## config.mk

```make
export PLATFORM = ihp-sg13g2
export DESIGN_NAME = error_counter_bank
export DESIGN_NICKNAME = d
export VERILOG_FILES = /design/src/rtl/error_counter_pkg.sv /design/src/rtl/error_counter_bank_channel.sv /design/src/rtl/error_counter_bank.sv
export SDC_FILE = /design/constraint.sdc
export NUM_CORES = 1
export LEC_CHECK = 0
export ABC_AREA = 0
export BUFFER_PORTS_ARGS = -buffer_cell sg13g2_buf_2
export CAP_MARGIN = 20
export CORE_MARGIN = 20
export CORE_UTILIZATION = 65
export DETAILED_ROUTE_END_ITERATION = 6
export PLACE_DENSITY = 0.94
export SLEW_MARGIN = 20
export SYNTH_ARGS = -nofsm -noshare
export SYNTH_HDL_FRONTEND = slang
export SYNTH_HIERARCHICAL = 1
export SYNTH_SLANG_ARGS = --single-unit
```

## constraint.sdc

```tcl
create_clock -name clk -period 2.2 [get_ports clk]
set_input_delay 0.22 -clock clk [delete_from_list [all_inputs] [get_ports clk]]
set_output_delay 0.22 -clock clk [all_outputs]
set_load 0.02 [all_outputs]
```

## src/rtl/error_counter_pkg.sv

```systemverilog
// Shared types and helpers for the CDU error counter bank.
// Optional drop flag build: ERROR_COUNTER_DROP_FLAG_EN.
package error_counter_pkg;

    typedef enum logic [1:0] {
        ST_IDLE  = 2'd0,
        ST_PULSE = 2'd1,
        ST_HOLD  = 2'd2
    } state_e;

    typedef enum logic {
        DIR_PLUS  = 1'b0,
        DIR_MINUS = 1'b1
    } dir_e;

    // Signed add clamped to the symmetric range -lim..+lim.
    function automatic int sat_add(
        input int a,
        input int b,
        input int lim
    );
        int s;
        s = a + b;
        if (s > lim) return lim;
        if (s < -lim) return -lim;
        return s;
    endfunction

endpackage

```

## src/rtl/error_counter_bank_channel.sv

```systemverilog
// One gimbal-axis error counter: request accumulator, pulse FSM, count.
// Adds o_drop when ERROR_COUNTER_DROP_FLAG_EN is defined.
module error_counter_bank_channel
    import error_counter_pkg::*;
#(
    parameter int WIDTH   = 10,
    parameter int LIMIT   = 384,
    parameter int PEND_W  = 4,
    parameter int HOLDOFF = 4
) (
    input  logic             clk,
    input  logic             rst_n,
    input  logic             i_enable,
    input  logic             i_clear,
    input  logic             i_plus_req,
    input  logic             i_minus_req,
    output logic             o_pgh_p,
    output logic             o_pgh_m,
    output logic [WIDTH-1:0] o_count,
    output logic             o_sat,
    output logic             o_busy
`ifdef ERROR_COUNTER_DROP_FLAG_EN
    ,
    output logic             o_drop
`endif
);

    localparam int PMAX   = (1 << (PEND_W - 1)) - 1;
    localparam int HOLD_N = HOLDOFF - 2;
    localparam int HC_W   = (HOLDOFF > 2) ? $clog2(HOLDOFF) : 1;
    localparam logic [HC_W-1:0] HOLD_LAST =
        HC_W'((HOLD_N > 0) ? HOLD_N - 1 : 0);
    localparam logic signed [WIDTH-1:0] CMAX = WIDTH'(LIMIT);
    localparam logic signed [WIDTH-1:0] CMIN = WIDTH'(-LIMIT);

    state_e                    r_state;
    state_e                    w_state_nxt;
    dir_e                      r_dir;
    dir_e                      w_dir_nxt;
    logic [HC_W-1:0]           r_hold;
    logic [HC_W-1:0]           w_hold_nxt;
    logic signed [PEND_W-1:0]  r_pend;
    logic signed [PEND_W-1:0]  w_pend_nxt;
    logic signed [WIDTH-1:0]   r_count;
    logic signed [WIDTH-1:0]   w_count_nxt;
    logic                      r_sat;
    logic                      w_zero;
    logic                      w_leave;
    int                        w_consumed;
    int                        w_delta;

    // Disabled channels behave exactly like a held clear.
    assign w_zero  = i_clear | ~i_enable;
    assign w_leave = (r_state == ST_PULSE);

    always_ff @(posedge clk or negedge rst_n) begin
        if (!rst_n) begin
            r_state <= ST_IDLE;
            r_dir   <= DIR_PLUS;
            r_hold  <= '0;
        end else begin
            r_state <= w_state_nxt;
            r_dir   <= w_dir_nxt;
            r_hold  <= w_hold_nxt;
        end
    end

    always_comb begin
        w_state_nxt = r_state;
        w_dir_nxt   = r_dir;
        w_hold_nxt  = r_hold;
        o_pgh_p     = 1'b0;
        o_pgh_m     = 1'b0;
        unique case (r_state)
            ST_IDLE: begin
                if (r_pend != '0) begin
                    w_state_nxt = ST_PULSE;
                    w_dir_nxt   = r_pend[PEND_W-1] ? DIR_MINUS : DIR_PLUS;
                end
            end
            ST_PULSE: begin
                o_pgh_p     = (r_dir == DIR_PLUS);
                o_pgh_m     = (r_dir == DIR_MINUS);
                w_hold_nxt  = '0;
                w_state_nxt = (HOLD_N > 0) ? ST_HOLD : ST_IDLE;
            end
            ST_HOLD: begin
                if (r_hold == HOLD_LAST) begin
                    w_state_nxt = ST_IDLE;
                end else begin
                    w_hold_nxt = r_hold + 1'b1;
                end
            end
            default: w_state_nxt = ST_IDLE;
        endcase
        if (w_zero) begin
            w_state_nxt = ST_IDLE;
        end
    end

    always_comb begin
        w_consumed = 0;
        if (w_leave) begin
            w_consumed = (r_dir == DIR_MINUS) ? -1 : 1;
        end
        w_delta     = int'(i_plus_req) - int'(i_minus_req) - w_consumed;
        w_pend_nxt  = PEND_W'(sat_add(int'(r_pend), w_delta, PMAX));
        w_count_nxt = WIDTH'(sat_add(int'(r_count),
                                     (r_dir == DIR_MINUS) ? -1 : 1,
                                     LIMIT));
    end

    always_ff @(posedge clk or negedge rst_n) begin
        if (!rst_n) begin
            r_pend  <= '0;
            r_count <= '0;
            r_sat   <= 1'b0;
        end else if (w_zero) begin
            r_pend  <= '0;
            r_count <= '0;
            r_sat   <= 1'b0;
        end else begin
            r_pend <= w_pend_nxt;
            if (w_leave) begin
                r_count <= w_count_nxt;
                r_sat   <= (w_count_nxt == CMAX) || (w_count_nxt == CMIN);
            end
        end
    end

`ifdef ERROR_COUNTER_DROP_FLAG_EN
    logic r_drop;
    int   w_pend_raw;

    assign w_pend_raw = int'(r_pend) + w_delta;

    always_ff @(posedge clk or negedge rst_n) begin
        if (!rst_n) begin
            r_drop <= 1'b0;
        end else if (w_zero) begin
            r_drop <= 1'b0;
        end else if (w_pend_raw != int'(w_pend_nxt)) begin
            r_drop <= 1'b1;
        end
    end

    assign o_drop = r_drop;
`endif

    assign o_count = r_count;
    assign o_sat   = r_sat;
    assign o_busy  = (r_state != ST_IDLE) || (r_pend != '0);

endmodule

```

## src/rtl/error_counter_bank.sv

```systemverilog
// Multi-channel CDU error counter bank; err_inh feeds the PIHI inhibit.
// Adds per-channel drop output when ERROR_COUNTER_DROP_FLAG_EN is defined.
module error_counter_bank
    import error_counter_pkg::*;
#(
    parameter int NCH     = 3,
    // count must hold +/-LIMIT in WIDTH-1 magnitude bits
    parameter int WIDTH   = 10,
    parameter int LIMIT   = 384,
    parameter int PEND_W  = 4,
    parameter int HOLDOFF = 4
) (
    input  logic                 clk,
    input  logic                 rst_n,
    input  logic [NCH-1:0]       enable,
    input  logic [NCH-1:0]       clear,
    input  logic [NCH-1:0]       plus_req,
    input  logic [NCH-1:0]       minus_req,
    output logic [NCH-1:0]       pgh_p,
    output logic [NCH-1:0]       pgh_m,
    output logic [NCH*WIDTH-1:0] count,
    output logic [NCH-1:0]       sat,
    output logic [NCH-1:0]       busy,
    output logic                 err_inh
`ifdef ERROR_COUNTER_DROP_FLAG_EN
    ,
    output logic [NCH-1:0]       drop
`endif
);

    for (genvar g = 0; g < NCH; g++) begin : g_ch
        error_counter_bank_channel #(
            .WIDTH   (WIDTH),
            .LIMIT   (LIMIT),
            .PEND_W  (PEND_W),
            .HOLDOFF (HOLDOFF)
        ) u_ch (
            .clk         (clk),
            .rst_n       (rst_n),
            .i_enable    (enable[g]),
            .i_clear     (clear[g]),
            .i_plus_req  (plus_req[g]),
            .i_minus_req (minus_req[g]),
            .o_pgh_p     (pgh_p[g]),
            .o_pgh_m     (pgh_m[g]),
            .o_count     (count[g*WIDTH +: WIDTH]),
            .o_sat       (sat[g]),
            .o_busy      (busy[g])
`ifdef ERROR_COUNTER_DROP_FLAG_EN
            ,
            .o_drop      (drop[g])
`endif
        );
    end

    assign err_inh = |sat;

endmodule

```

==> results of run 1 <==
-- worst max-delay path, stage by stage, from the launching register on --
cell and delay, ps:
dfrbpq_1 230, buf_1 140, nand4_1 250, nor3_2 160
a21o_2 160, nand3_1 160, and2_2 160, a221oi_1 310
nor4_1 120
-- cell usage after synthesis (9+ instances only) --
| cell | instances |
|---|---|
| a21o_1 | 13 |
| a21oi_1 | 51 |
| a221oi_1 | 14 |
| a22oi_1 | 13 |
| and2_1 | 11 |
| and3_1 | 9 |
| buf_8 | 13 |
| dfrbpq_1 | 60 |
| inv_1 | 30 |
| nand2_1 | 53 |
| nand2b_1 | 28 |
| nand3_1 | 39 |
| nand4_1 | 16 |
| nor2_1 | 55 |
| nor2b_1 | 20 |
| nor3_1 | 30 |
| nor3_2 | 15 |
| nor4_1 | 16 |
| o21ai_1 | 63 |
| or2_1 | 9 |
| xnor2_1 | 24 |
-- layout by cell type (no fill, tap or decap), drive strengths merged, types with 18 or more instances in the layout --
cell type	Yosys	layout
buf	34	127
o21ai	63	63
dfrbpq	60	60
nor2	56	56
nand2	53	53
a21oi	51	51
nor3	45	45
nand3	39	39
inv	32	36
nand2b	28	28
xnor2	24	24
nor2b	22	22
nor4	18	18
-- logic make-up (layout without fill, tap and decap cells) --
family          count (synthesis)  after routing  synth area share (%)
mux                             4              4                0.8358
compound gates                157            157                 17.83
simple gates                  328            328                 34.98
buf+inv                        66            163                 8.765
xor+xnor                       28             28                 4.566
flops                          60             60                 33.02
-- path summary, 6_finish.rpt --
check | start | end | slack [ps]
worst max-delay path | g_ch[1].u_ch/o_count[6]$_DFFE_PN0P_ | g_ch[1].u_ch/o_count[3]$_DFFE_PN0P_ | 390
worst max register to register | g_ch[1].u_ch/o_count[6]$_DFFE_PN0P_ | g_ch[1].u_ch/o_count[3]$_DFFE_PN0P_ | 390
max in group asynchronous | rst_n | g_ch[0].u_ch/o_count[3]$_DFFE_PN0P_ | 1380
min in group asynchronous | rst_n | g_ch[2].u_ch/o_count[1]$_DFFE_PN0P_ | 140
worst min-delay path | enable[1] | g_ch[1].u_ch/r_pend[0]$_DFF_PN0_ | 130
worst min register to register | g_ch[1].u_ch/r_hold[1]$_DFFE_PN0P_ | g_ch[1].u_ch/r_hold[1]$_DFFE_PN0P_ | 290
-- metrics by stage --
stage	setup slack, ps	util [%]	cells	hold WS [ps]
4_1_cts	397.4	72.69	740	129.2
3_3_place_gp	570.9	69.56	719	275.9
6_report	392.8	72.69	740	130.5
5_1_grt	211.9	72.69	740	131.4
2_1_floorplan	669.2	-	643	265.3
3_5_place_dp	469.5	69.56	719	280.9
-- registers in the layout, summed over array words and instances, names as in the netlist --
signal             cells
g_ch.u_ch/r_dir        3
g_ch.u_ch/r_hold       6
g_ch.u_ch/r_state      6
g_ch.u_ch/r_pend      12
g_ch.u_ch/o_count     30
g_ch.u_ch/o_sat        3
-- routing by layer --
layer,part of all wire (%),vias to the layer above,wire (um)
Metal1,-,2533,-
Metal2,50,2452,9415
Metal3,41,327,7554
Metal4,8.7,11,1615
Metal5,0.33,-,61
-- power breakdown --
part           total (mW)  switching, mW  internal (mW)
Sequential           1.65         0.0683           1.58
Combinational       0.718          0.439          0.279
Clock               0.870          0.318          0.552
Total                3.23          0.825           2.41
-- area by class of cell --
| type | count | area (um2) | share of cell area [%] |
|---|---|---|---|
| clock buffer | 17 | 391.9 | 4.076 |
| inverter | 32 | 177.8 | 1.849 |
| sequential | 60 | 2939 | 30.57 |
| timing repair buffer | 110 | 901.8 | 9.379 |
| multi-input combinational | 517 | 5182 | 53.90 |
| clock inverter | 4 | 21.77 | 0.2265 |
==> run metrics, run 1 <==
maximum VDD drop=roughly 7000 uV; largest area contributor in the netlist=dfrbpq_1; WS Path Type=reg2reg; minimum clock period=between 1500 and 2000 ps; total chip power=roughly 3.2 mW; Ys Warns=6; startpoint types=flop; width of the die=157.0 um; clock latency at the later pin of the worst-skew pair=330 ps; grt Metal3 use=14.24%; CP max FO=8; vias in the first global route=approximately 5000; GPL Wtd Cong=0.4995; Mapped Nets=approximately 660; hpwl dp=~14000 um; share of cells above drive strength 1=between 10 and 15%; antenna cells=0; Hold Path Stages=3; global-route wire length before repair=about 30000 um; main flop type after synthesis=dfrbpq_1; Pwr per Cell Area=approximately 340 mW/mm2; P_leak=277.4 nW; routed wire length=roughly 19000 um; GR peak layer=Metal2; critical path required time=about 2400 ps; failing checks=fanout limit; hold_buf cts=0; Post-route DRC=0; status=complete, but fails checks; Fmax=between 0.5 and 0.6 GHz; post-synthesis register bit count=60; largest net degree at the start of global routing=17; slew at the pin closest to its max-slew limit=around 370 ps; post-synth top area share=between 30% and 40%; Ports=57; P&R area growth vs syn=8.011%; vias=around 5300; FF-to-FF path depth=8; final slew viol count=0; nets=between 700 and 800; drt first pass iters=5; Post-CTS Setup Inserts=0; post-route ant nets=0; row cnt=30; Post-DP Area=between 0.009 and 0.01 mm2; Metal4 usage in global routing=less than 1%; sequential element share of the synthesized area=around 33%; count of different cell masters after synthesis=40; initial antenna violation count=0; Max Cap Violations=0; pins over their fanout limit=1; Setup Skew=~4.6 ps; die height=around 160 um; H-tree Lvls=4; Mapped Cells=about 640; Initial Util=67.30%; clk buf depth=2; worst endpoint data arrival time=between 2000 and 2500 ps; DR WL/cell=approximately 25 um; drt initial violations=approximately 430; tap cells=0; Slew Limit Headroom=between 80 and 90%; Crit. End Element=flop; Fillers=620; RSZ-0062 raised after global routing=no; clock root buffer=buf_4; Total GRT Usage=between 10 and 15%; Sink Count=60; core region area=~0.013 mm2; hold violation total from the final report=0; top cells by area in the synthesized netlist=dfrbpq_1, o21ai_1, a21oi_1; vias per cell=around 7; die footprint=0.02466 mm2; Synth Area per Inst=13.84 um2; fin area=between 0.009 and 0.01 mm2; GR Overflow Total=0; Cell Area, Synth=0.008901 mm2; crit share post-route=82.14%; post-cts sizing count=0; final setup violation count=0; clk slew on worst S/H paths=30 ps; min-delay worst type=in2reg; setup TNS=0 ps; I/O Buffers=between 50 and 60; GRT Metal2 Usage=between 20% and 30%; CTS Buf Count=17; clock tree from TritonCTS=done
Power figures use the tool's default switching activity.
==> run 2, diff against run 1 <==
--- a/config.mk
+++ b/config.mk
@@ -5,13 +5,13 @@
 export SDC_FILE = /design/constraint.sdc
 export NUM_CORES = 1
 export LEC_CHECK = 0
-export ABC_AREA = 0
+export ABC_AREA = 1
 export BUFFER_PORTS_ARGS = -buffer_cell sg13g2_buf_2
 export CAP_MARGIN = 20
 export CORE_MARGIN = 20
-export CORE_UTILIZATION = 65
+export CORE_UTILIZATION = 54
 export DETAILED_ROUTE_END_ITERATION = 6
-export PLACE_DENSITY = 0.94
+export PLACE_DENSITY = 0.84
 export SLEW_MARGIN = 20
 export SYNTH_ARGS = -nofsm -noshare
 export SYNTH_HDL_FRONTEND = slang
==> constraint.sdc (replaced) <==
create_clock -name clk -period 1.61 [get_ports clk]
set_input_delay 0.161 -clock clk [delete_from_list [all_inputs] [get_ports clk]]
set_output_delay 0.161 -clock clk [all_outputs]
set_load 0.02 [all_outputs]
==> run 2 against run 1 <==
Against the previous run: the flow finishes with violations (fanout limit, setup timing); sequential share of layout area fell by 5.4 points; sequential cell count did not move; count of clock-buffer cells in the layout rose by 10; first-iteration DRC count fell by 4.4%; critical path type unchanged.
==> run metrics, run 2 <==
status=complete, but fails checks; failing checks=fanout limit, setup timing; Placed Cells=830 (+15%); Sw Ratio=34.02% (+8.5 points); clock tree from TritonCTS=done; CP max FO=4 (-4); Comb power frac=45.7% (+24 points); clock root buffer=buf_4; fin cells=985 (+33%); share of cells above drive strength 1=25.38% (+11 points); drt initial violations=415 (-4.4%); Ys Warns=6 (unchanged); RSZ-0062 raised after global routing=yes; Mapped Cells=625 (-2.8%); largest area contributor in the netlist=dfrbpq_1; worst endpoint data arrival time=2270 ps (+260 ps); final setup violation count=43 (+43); Cell Int Power=4.478 mW (+86%); clk buf depth=2 (unchanged); core region area=0.01498 mm2 (+13%); Slew Limit Headroom=89.65% (+4.3 points); Mapped Nets=639 (-2.7%); Post-route DRC=0 (unchanged); most numerous cell in the Yosys netlist=nand2_1; Fillers=606 (-2.3%); reg2reg setup slack=-460 ps (-860 ps); Setup Skew=7.477 ps (+2.871 ps); critical path required time=1800 ps (-600 ps); antenna cells=0 (unchanged); crit share post-route=128.8% (+47 points); global-route wire length before repair=33420 um (+11%); post-synthesis register bit count=60 (unchanged); slew at the pin closest to its max-slew limit=259.6 ps (-107.3 ps); tap cells=0 (unchanged); clk slew on worst S/H paths=30 ps (about the same); FF-to-FF path depth=20 (+12); wl on Metal2=12180 um (+29%); fin area=0.01174 mm2 (+22%); hpwl dp=13690 um (-2.7%); count of different cell masters after synthesis=27 (-33%); R2R Path End=g_ch[0].u_ch/o_count[9]$_DFFE_PN0P_; worst flop-to-flop path startpoint=g_ch[0].u_ch/r_dir$_DFFE_PN0P_; Detail Route Metal4 WL=2683 um (+66%); CP endpoint=g_ch[0].u_ch/o_count[9]$_DFFE_PN0P_; total chip power=6.787 mW (+110%); GR Overflow Total=0 (unchanged); Core Util, Final=78.40% (+5.7 points); post-route ant nets=0 (unchanged); hold violation total from the final report=0 (unchanged); startpoint types=flop; max FFs per register=30 (unchanged); Fmax=0.4821 GHz (-13%); minimum clock period=2074 ps (+267.1 ps); top cells by area in the synthesized netlist=dfrbpq_1, nand2_1, xnor2_1; initial antenna violation count=0 (unchanged); nets=987 (+31%); CTS Buf Count=17 (unchanged); routed length on Metal3=7757 um (+2.7%); clock latency at the later pin of the worst-skew pair=330 ps (about the same); drt first pass iters=5 (unchanged); Cell Area, Synth=0.008346 mm2 (-6.2%); vias per cell=5.960 (-17%); WS Path Type=reg2reg; vias=5871 (+10%); GPL Wtd Cong=0.5064 (+1.4%); die height=164.3 um (+4.6%); vias in the first global route=5235 (+5.7%); routed wire length=22650 um (+21%); H-tree Lvls=4 (unchanged); main flop type after synthesis=dfrbpq_1; commonest non-fill, non-tap cells in the layout=buf_1, buf_2, nand2_1; Sink Count=60 (unchanged); Max Cap Violations=0 (unchanged); synth cell count leaders=nand2_1, inv_1, dfrbpq_1; die footprint=0.02700 mm2 (+9.5%); post-synth top area share=35.22% (+2.2 points); maximum VDD drop=20010 uV (+180%); Post-DP Area=0.009899 mm2 (+7.6%); P_leak=299.2 nW (+7.8%); width of the die=164.3 um (+4.6%); DR WL/cell=23.00 um (-8.7%); largest net degree at the start of global routing=17 (unchanged); sequential element share of the synthesized area=35.22% (+2.2 points); I/O Buffers=56 (unchanged); min-delay worst type=in2reg; share of total power in sequential cells=35.2% (-16 points); DP Worst Slack=-183.5 ps (-653.0 ps); fin worst setup slack=-464.2 ps (-857.1 ps); Clk network pwr share=19.1% (-7.8 points); Synth Area per Inst=13.35 um2 (-3.5%); Total GRT Usage=10.70% (+0.35 points); row cnt=32 (+6.7%); Reg area=0.002959 mm2 (+0.68%); worst setup path startpoint=g_ch[0].u_ch/r_dir$_DFFE_PN0P_; multi-input logic area=0.005079 mm2 (-2.0%); Ports=57 (unchanged); final slew viol count=0 (unchanged); most common cell after layout, fill and taps aside=buf_1; Sw Pwr=2.309 mW (+180%); Crit. End Element=flop; hold_buf cts=0 (unchanged); Pwr per Cell Area=577.9 mW/mm2 (+72%); P&R area growth vs syn=40.72%; pins over their fanout limit=1 (unchanged); Initial Util=55.72% (-12 points)
[run 2: cell types whose count changed after synthesis, moves of 15 or more]
cell,change
inv_1,+35
nand2_1,+50
a21oi_1,-27
nand4_1,-15
xor2_1,+34
nand2_2,+31
nor2_1,-15
nor3_1,-18
nor3_2,-15
xnor2_1,+22
[run 2: how the worst min path moves through the flow]
stage / slack, ps / endpoint / start / cells after the start
6_report: 30 / g_ch[0].u_ch/r_pend[1]$_DFF_PN0_ / clear[0] / 4
4_1_cts: 20 / g_ch[0].u_ch/r_pend[1]$_DFF_PN0_ / clear[0] / 4
3_3_place_gp: 260 / g_ch[1].u_ch/r_hold[1]$_DFFE_PN0P_ / g_ch[1].u_ch/r_hold[1]$_DFFE_PN0P_ / 2
2_1_floorplan: 250 / g_ch[1].u_ch/r_hold[1]$_DFFE_PN0P_ / g_ch[1].u_ch/r_hold[1]$_DFFE_PN0P_ / 2
3_5_place_dp: 270 / g_ch[2].u_ch/r_hold[1]$_DFFE_PN0P_ / g_ch[2].u_ch/r_hold[1]$_DFFE_PN0P_ / 2
5_1_grt: 9 / g_ch[2].u_ch/r_pend[2]$_DFF_PN0_ / clear[2] / 4
[run 2: routing by layer]
layer	share of wire, %	GRT usage [%]	up-vias
Metal2	54	30.81	2666
Metal3	34	13.03	415
Metal1	-	-	2785
Metal4	12	1.295	5
Metal5	0.16	0	-
[run 2: cell type report]
class                      instances  share of cell area, %
inverter                          79                  4.264
multi-input combinational        480                  43.24
sequential                        60                  25.20
clock inverter                     4                 0.1854
clock buffer                      27                  3.955
timing repair buffer             335                  23.16
[run 2: repair_timing]
| action | in CTS | in global routing |
|---|---|---|
| cloned | 0 | 0 |
| endpoints found under the setup margin | 40 | 43 |
| pin swaps | 39 | 47 |
| setup buffers | 88 | 44 |
| resized for setup | 57 | 44 |
[run 2: kinds of logic after synthesis]
| kind of cell | after synthesis | synth area share [%] |
|---|---|---|
| xor gates and xnor gates | 84 | 14.61 |
| and+or+nand+nor | 283 | 29.17 |
| DFF | 60 | 35.22 |
| buffers and inverters | 85 | 7.435 |
| AOI/OAI and AO/OA | 113 | 13.56 |
[run 2: power by group through the flow]
stage / sequential, mW / combinational, mW / clock (mW)
after floorplan: 2.40 / 1.65 / 0
after global placement: 2.40 / 2.29 / 0
after detailed placement: 2.40 / 2.41 / 0
after CTS: 2.39 / 2.76 / 1.29
after global routing: 2.40 / 3.37 / 1.37
final: 2.39 / 3.10 / 1.29
[run 2: worst max-delay path, cell delays in order (launching register included)]
cell and delay [ps]:
dfrbpq_2 210, xor2_1 140, buf_2 100, nand2_2 70, nand2_2 50, nand3_1 100, nand2_2 60, nand3_1 120
nand2_2 60, nand3_1 120, nand2_2 70, nor2_2 40, nor2b_2 100, buf_1 110, buf_1 80, buf_1 70
buf_1 80, buf_1 90, buf_1 80, buf_1 90, o21ai_1 80
[run 2: per-stage QoR]
stage	hold slack, ps	setup TNS [ps]
2_1_floorplan	246.7	0
3_3_place_gp	255.6	-954.1
3_5_place_dp	266.4	-4326
4_1_cts	15.71	-3811
5_1_grt	9.208	-17410
6_report	26.30	-11550
==> run 3, diff against run 2 <==
--- a/config.mk
+++ b/config.mk
@@ -5,13 +5,12 @@
 export SDC_FILE = /design/constraint.sdc
 export NUM_CORES = 1
 export LEC_CHECK = 0
-export ABC_AREA = 1
 export BUFFER_PORTS_ARGS = -buffer_cell sg13g2_buf_2
 export CAP_MARGIN = 20
 export CORE_MARGIN = 20
-export CORE_UTILIZATION = 54
+export CORE_UTILIZATION = 50
 export DETAILED_ROUTE_END_ITERATION = 6
-export PLACE_DENSITY = 0.84
+export PLACE_DENSITY = 0.79
 export SLEW_MARGIN = 20
 export SYNTH_ARGS = -nofsm -noshare
 export SYNTH_HDL_FRONTEND = slang
==> run 3 against run 2 <==
Against the previous run: the run ends with fanout limit unresolved; core utilization shrank 21 points; setup slack gained 510 ps; cell count shrank 22%; clock power shrank 8%; hold slack gained 51 ps; sequential power shrank 6%; first-iteration DRC count shrank 37%; non-clock buffer count shrank 201; global-route usage shrank 2.6 points; die area grew 11%; critical endpoint is now g_ch[1].u_ch/o_count[3]$_DFFE_PN0P_; highest routed layer is now Metal4.
==> run metrics, run 3 (synthesis results as in run 1) <==
status=complete, but fails checks; slew at the pin closest to its max-slew limit=375.0 ps (+115.4 ps); P_leak=499.5 nW (+67%); tap cells=0 (unchanged); clock latency at the later pin of the worst-skew pair=330 ps (about the same); GR Overflow Total=0 (unchanged); antenna cells=0 (unchanged); Ports=57 (unchanged); startpoint types=flop; Core Util, Final=57.55% (-21 points); share of cells above drive strength 1=15.31% (-10 points); crit share post-route=97.33% (-32 points); vias per cell=6.785 (+14%); most common cell after layout, fill and taps aside=buf_1; die height=173.4 um (+5.5%); drt initial violations=263 (-37%); Fillers=956 (+58%); clock tree from TritonCTS=done; WS Path Type=reg2reg; width of the die=173.4 um (+5.5%); largest net degree at the start of global routing=17 (unchanged); core region area=0.01709 mm2 (+14%); Post-route DRC=0 (unchanged); Post-DP Area=0.009284 mm2 (-6.2%); global-route wire length before repair=29640 um (-11%); pins over their fanout limit=1 (unchanged); post-route ant nets=0 (unchanged); clk slew on worst S/H paths=30 ps (about the same); vias=5184 (-12%); clk buf depth=2 (unchanged); P&R area growth vs syn=10.48%; total chip power=4.433 mW (-35%); hpwl dp=14170 um (+3.5%); initial antenna violation count=0 (unchanged); GPL Wtd Cong=0.5232 (+3.3%); setup TNS=0 ps (+11550 ps); Total GRT Usage=8.134% (-2.6 points); hold_buf cts=0 (unchanged); die footprint=0.03008 mm2 (+11%); reg2reg setup slack=40 ps (+510 ps); Crit. End Element=flop; critical path required time=1800 ps (about the same); worst endpoint data arrival time=1750 ps (-520 ps); DR WL/cell=24.29 um (+5.6%); Max Cap Violations=0 (unchanged); clock root buffer=buf_4; I/O Buffers=56 (unchanged); maximum VDD drop=8617 uV (-57%); commonest non-fill, non-tap cells in the layout=buf_1, o21ai_1, buf_2; Setup Skew=4.868 ps (-2.609 ps); H-tree Lvls=4 (unchanged); Initial Util=52.09% (-3.6 points); Slew Limit Headroom=85.05% (-4.6 points); CTS Buf Count=17 (unchanged); Fmax=0.6382 GHz (+32%); minimum clock period=1567 ps (-507.3 ps); final setup violation count=0 (-100%); final slew viol count=0 (unchanged); nets=776 (-21%); failing checks=fanout limit; drt first pass iters=4 (-1); hold violation total from the final report=0 (unchanged); Sink Count=60 (unchanged); min-delay worst type=in2async; Pwr per Cell Area=450.8 mW/mm2 (-22%); row cnt=34 (+6.3%); max FFs per register=30 (unchanged); worst hold slack=77.57 ps (+51.27 ps); fin area=0.009834 mm2 (-16%); CP max FO=6 (+2); routed wire length=18560 um (-18%); vias in the first global route=4868 (-7.0%)
## run 3: cell count changes in the layout (fill, tap and decap cells not counted), sizes merged, moves of 11 or more
cell    before  now
nand3       50   39
xor2        38    4
xnor2       46   24
nand4        1   16
inv         83   36
a21oi       27   51
a221oi       0   14
nor3        12   45
nor4         2   18
and2         0   12
nand2      134   53
buf        362  151
nand2b      15   28
## run 3: repair_timing
item	in CTS	in global routing
endpoints found under the setup margin	0	17
setup buffers	0	13
resized for setup	0	10
## run 3: worst max-delay path, stage by stage (launching register included)
cell and delay (ps):
dfrbpq_1 240, nand4_1 140, buf_2 130, nor3_2 130, a21o_2 140, buf_1 90
nand3_1 90, nand2_1 110, a221oi_1 90, buf_2 120, nor4_1 150
## run 3: path summary, 6_finish.rpt
check                                                         start                                  end  depth (start not counted)
min in group clk                                           clear[2]  g_ch[2].u_ch/o_count[7]$_DFFE_PN0P_                          4
worst min-delay path                                          rst_n  g_ch[2].u_ch/o_count[9]$_DFFE_PN0P_                          1
worst min register to register   g_ch[2].u_ch/r_hold[1]$_DFFE_PN0P_   g_ch[2].u_ch/r_hold[1]$_DFFE_PN0P_                          2
worst max-delay path            g_ch[1].u_ch/o_count[5]$_DFFE_PN0P_  g_ch[1].u_ch/o_count[3]$_DFFE_PN0P_                         10
max in group asynchronous                                     rst_n  g_ch[2].u_ch/o_count[1]$_DFFE_PN0P_                          3
worst max register to register  g_ch[1].u_ch/o_count[5]$_DFFE_PN0P_  g_ch[1].u_ch/o_count[3]$_DFFE_PN0P_                         10
## run 3: report_power, final
| part | switching [mW] | internal [mW] |
|---|---|---|
| registers | 0.0875 | 2.16 |
| clock network | 0.435 | 0.754 |
| logic | 0.601 | 0.398 |
| total | 1.12 | 3.31 |
## run 3: area by class of cell
cell class | count | area [um2] | share of cell area, %
repair buffers | 134 | 1085 | 11.03
clock buffers | 17 | 391.9 | 3.985
clock inverters | 4 | 21.77 | 0.2214
inverters | 32 | 177.8 | 1.808
multi-input cells | 517 | 5211 | 52.99
flip-flops and latches | 60 | 2947 | 29.96
## run 3: per-layer routing
metal	GRT usage [%]	vias up	wire, um
Metal5	0	-	0
Metal4	0.02985	0	933
Metal3	12.13	211	7839
Metal2	21.49	2397	9787
Metal1	-	2576	-
## run 3: through the flow
step | worst slack, ps | instances
2_1_floorplan | 79.23 | 643
3_3_place_gp | 99.04 | 730
3_5_place_dp | 24.79 | 730
4_1_cts | 2.733 | 751
5_1_grt | -48.76 | 764
6_report | 43.07 | 764
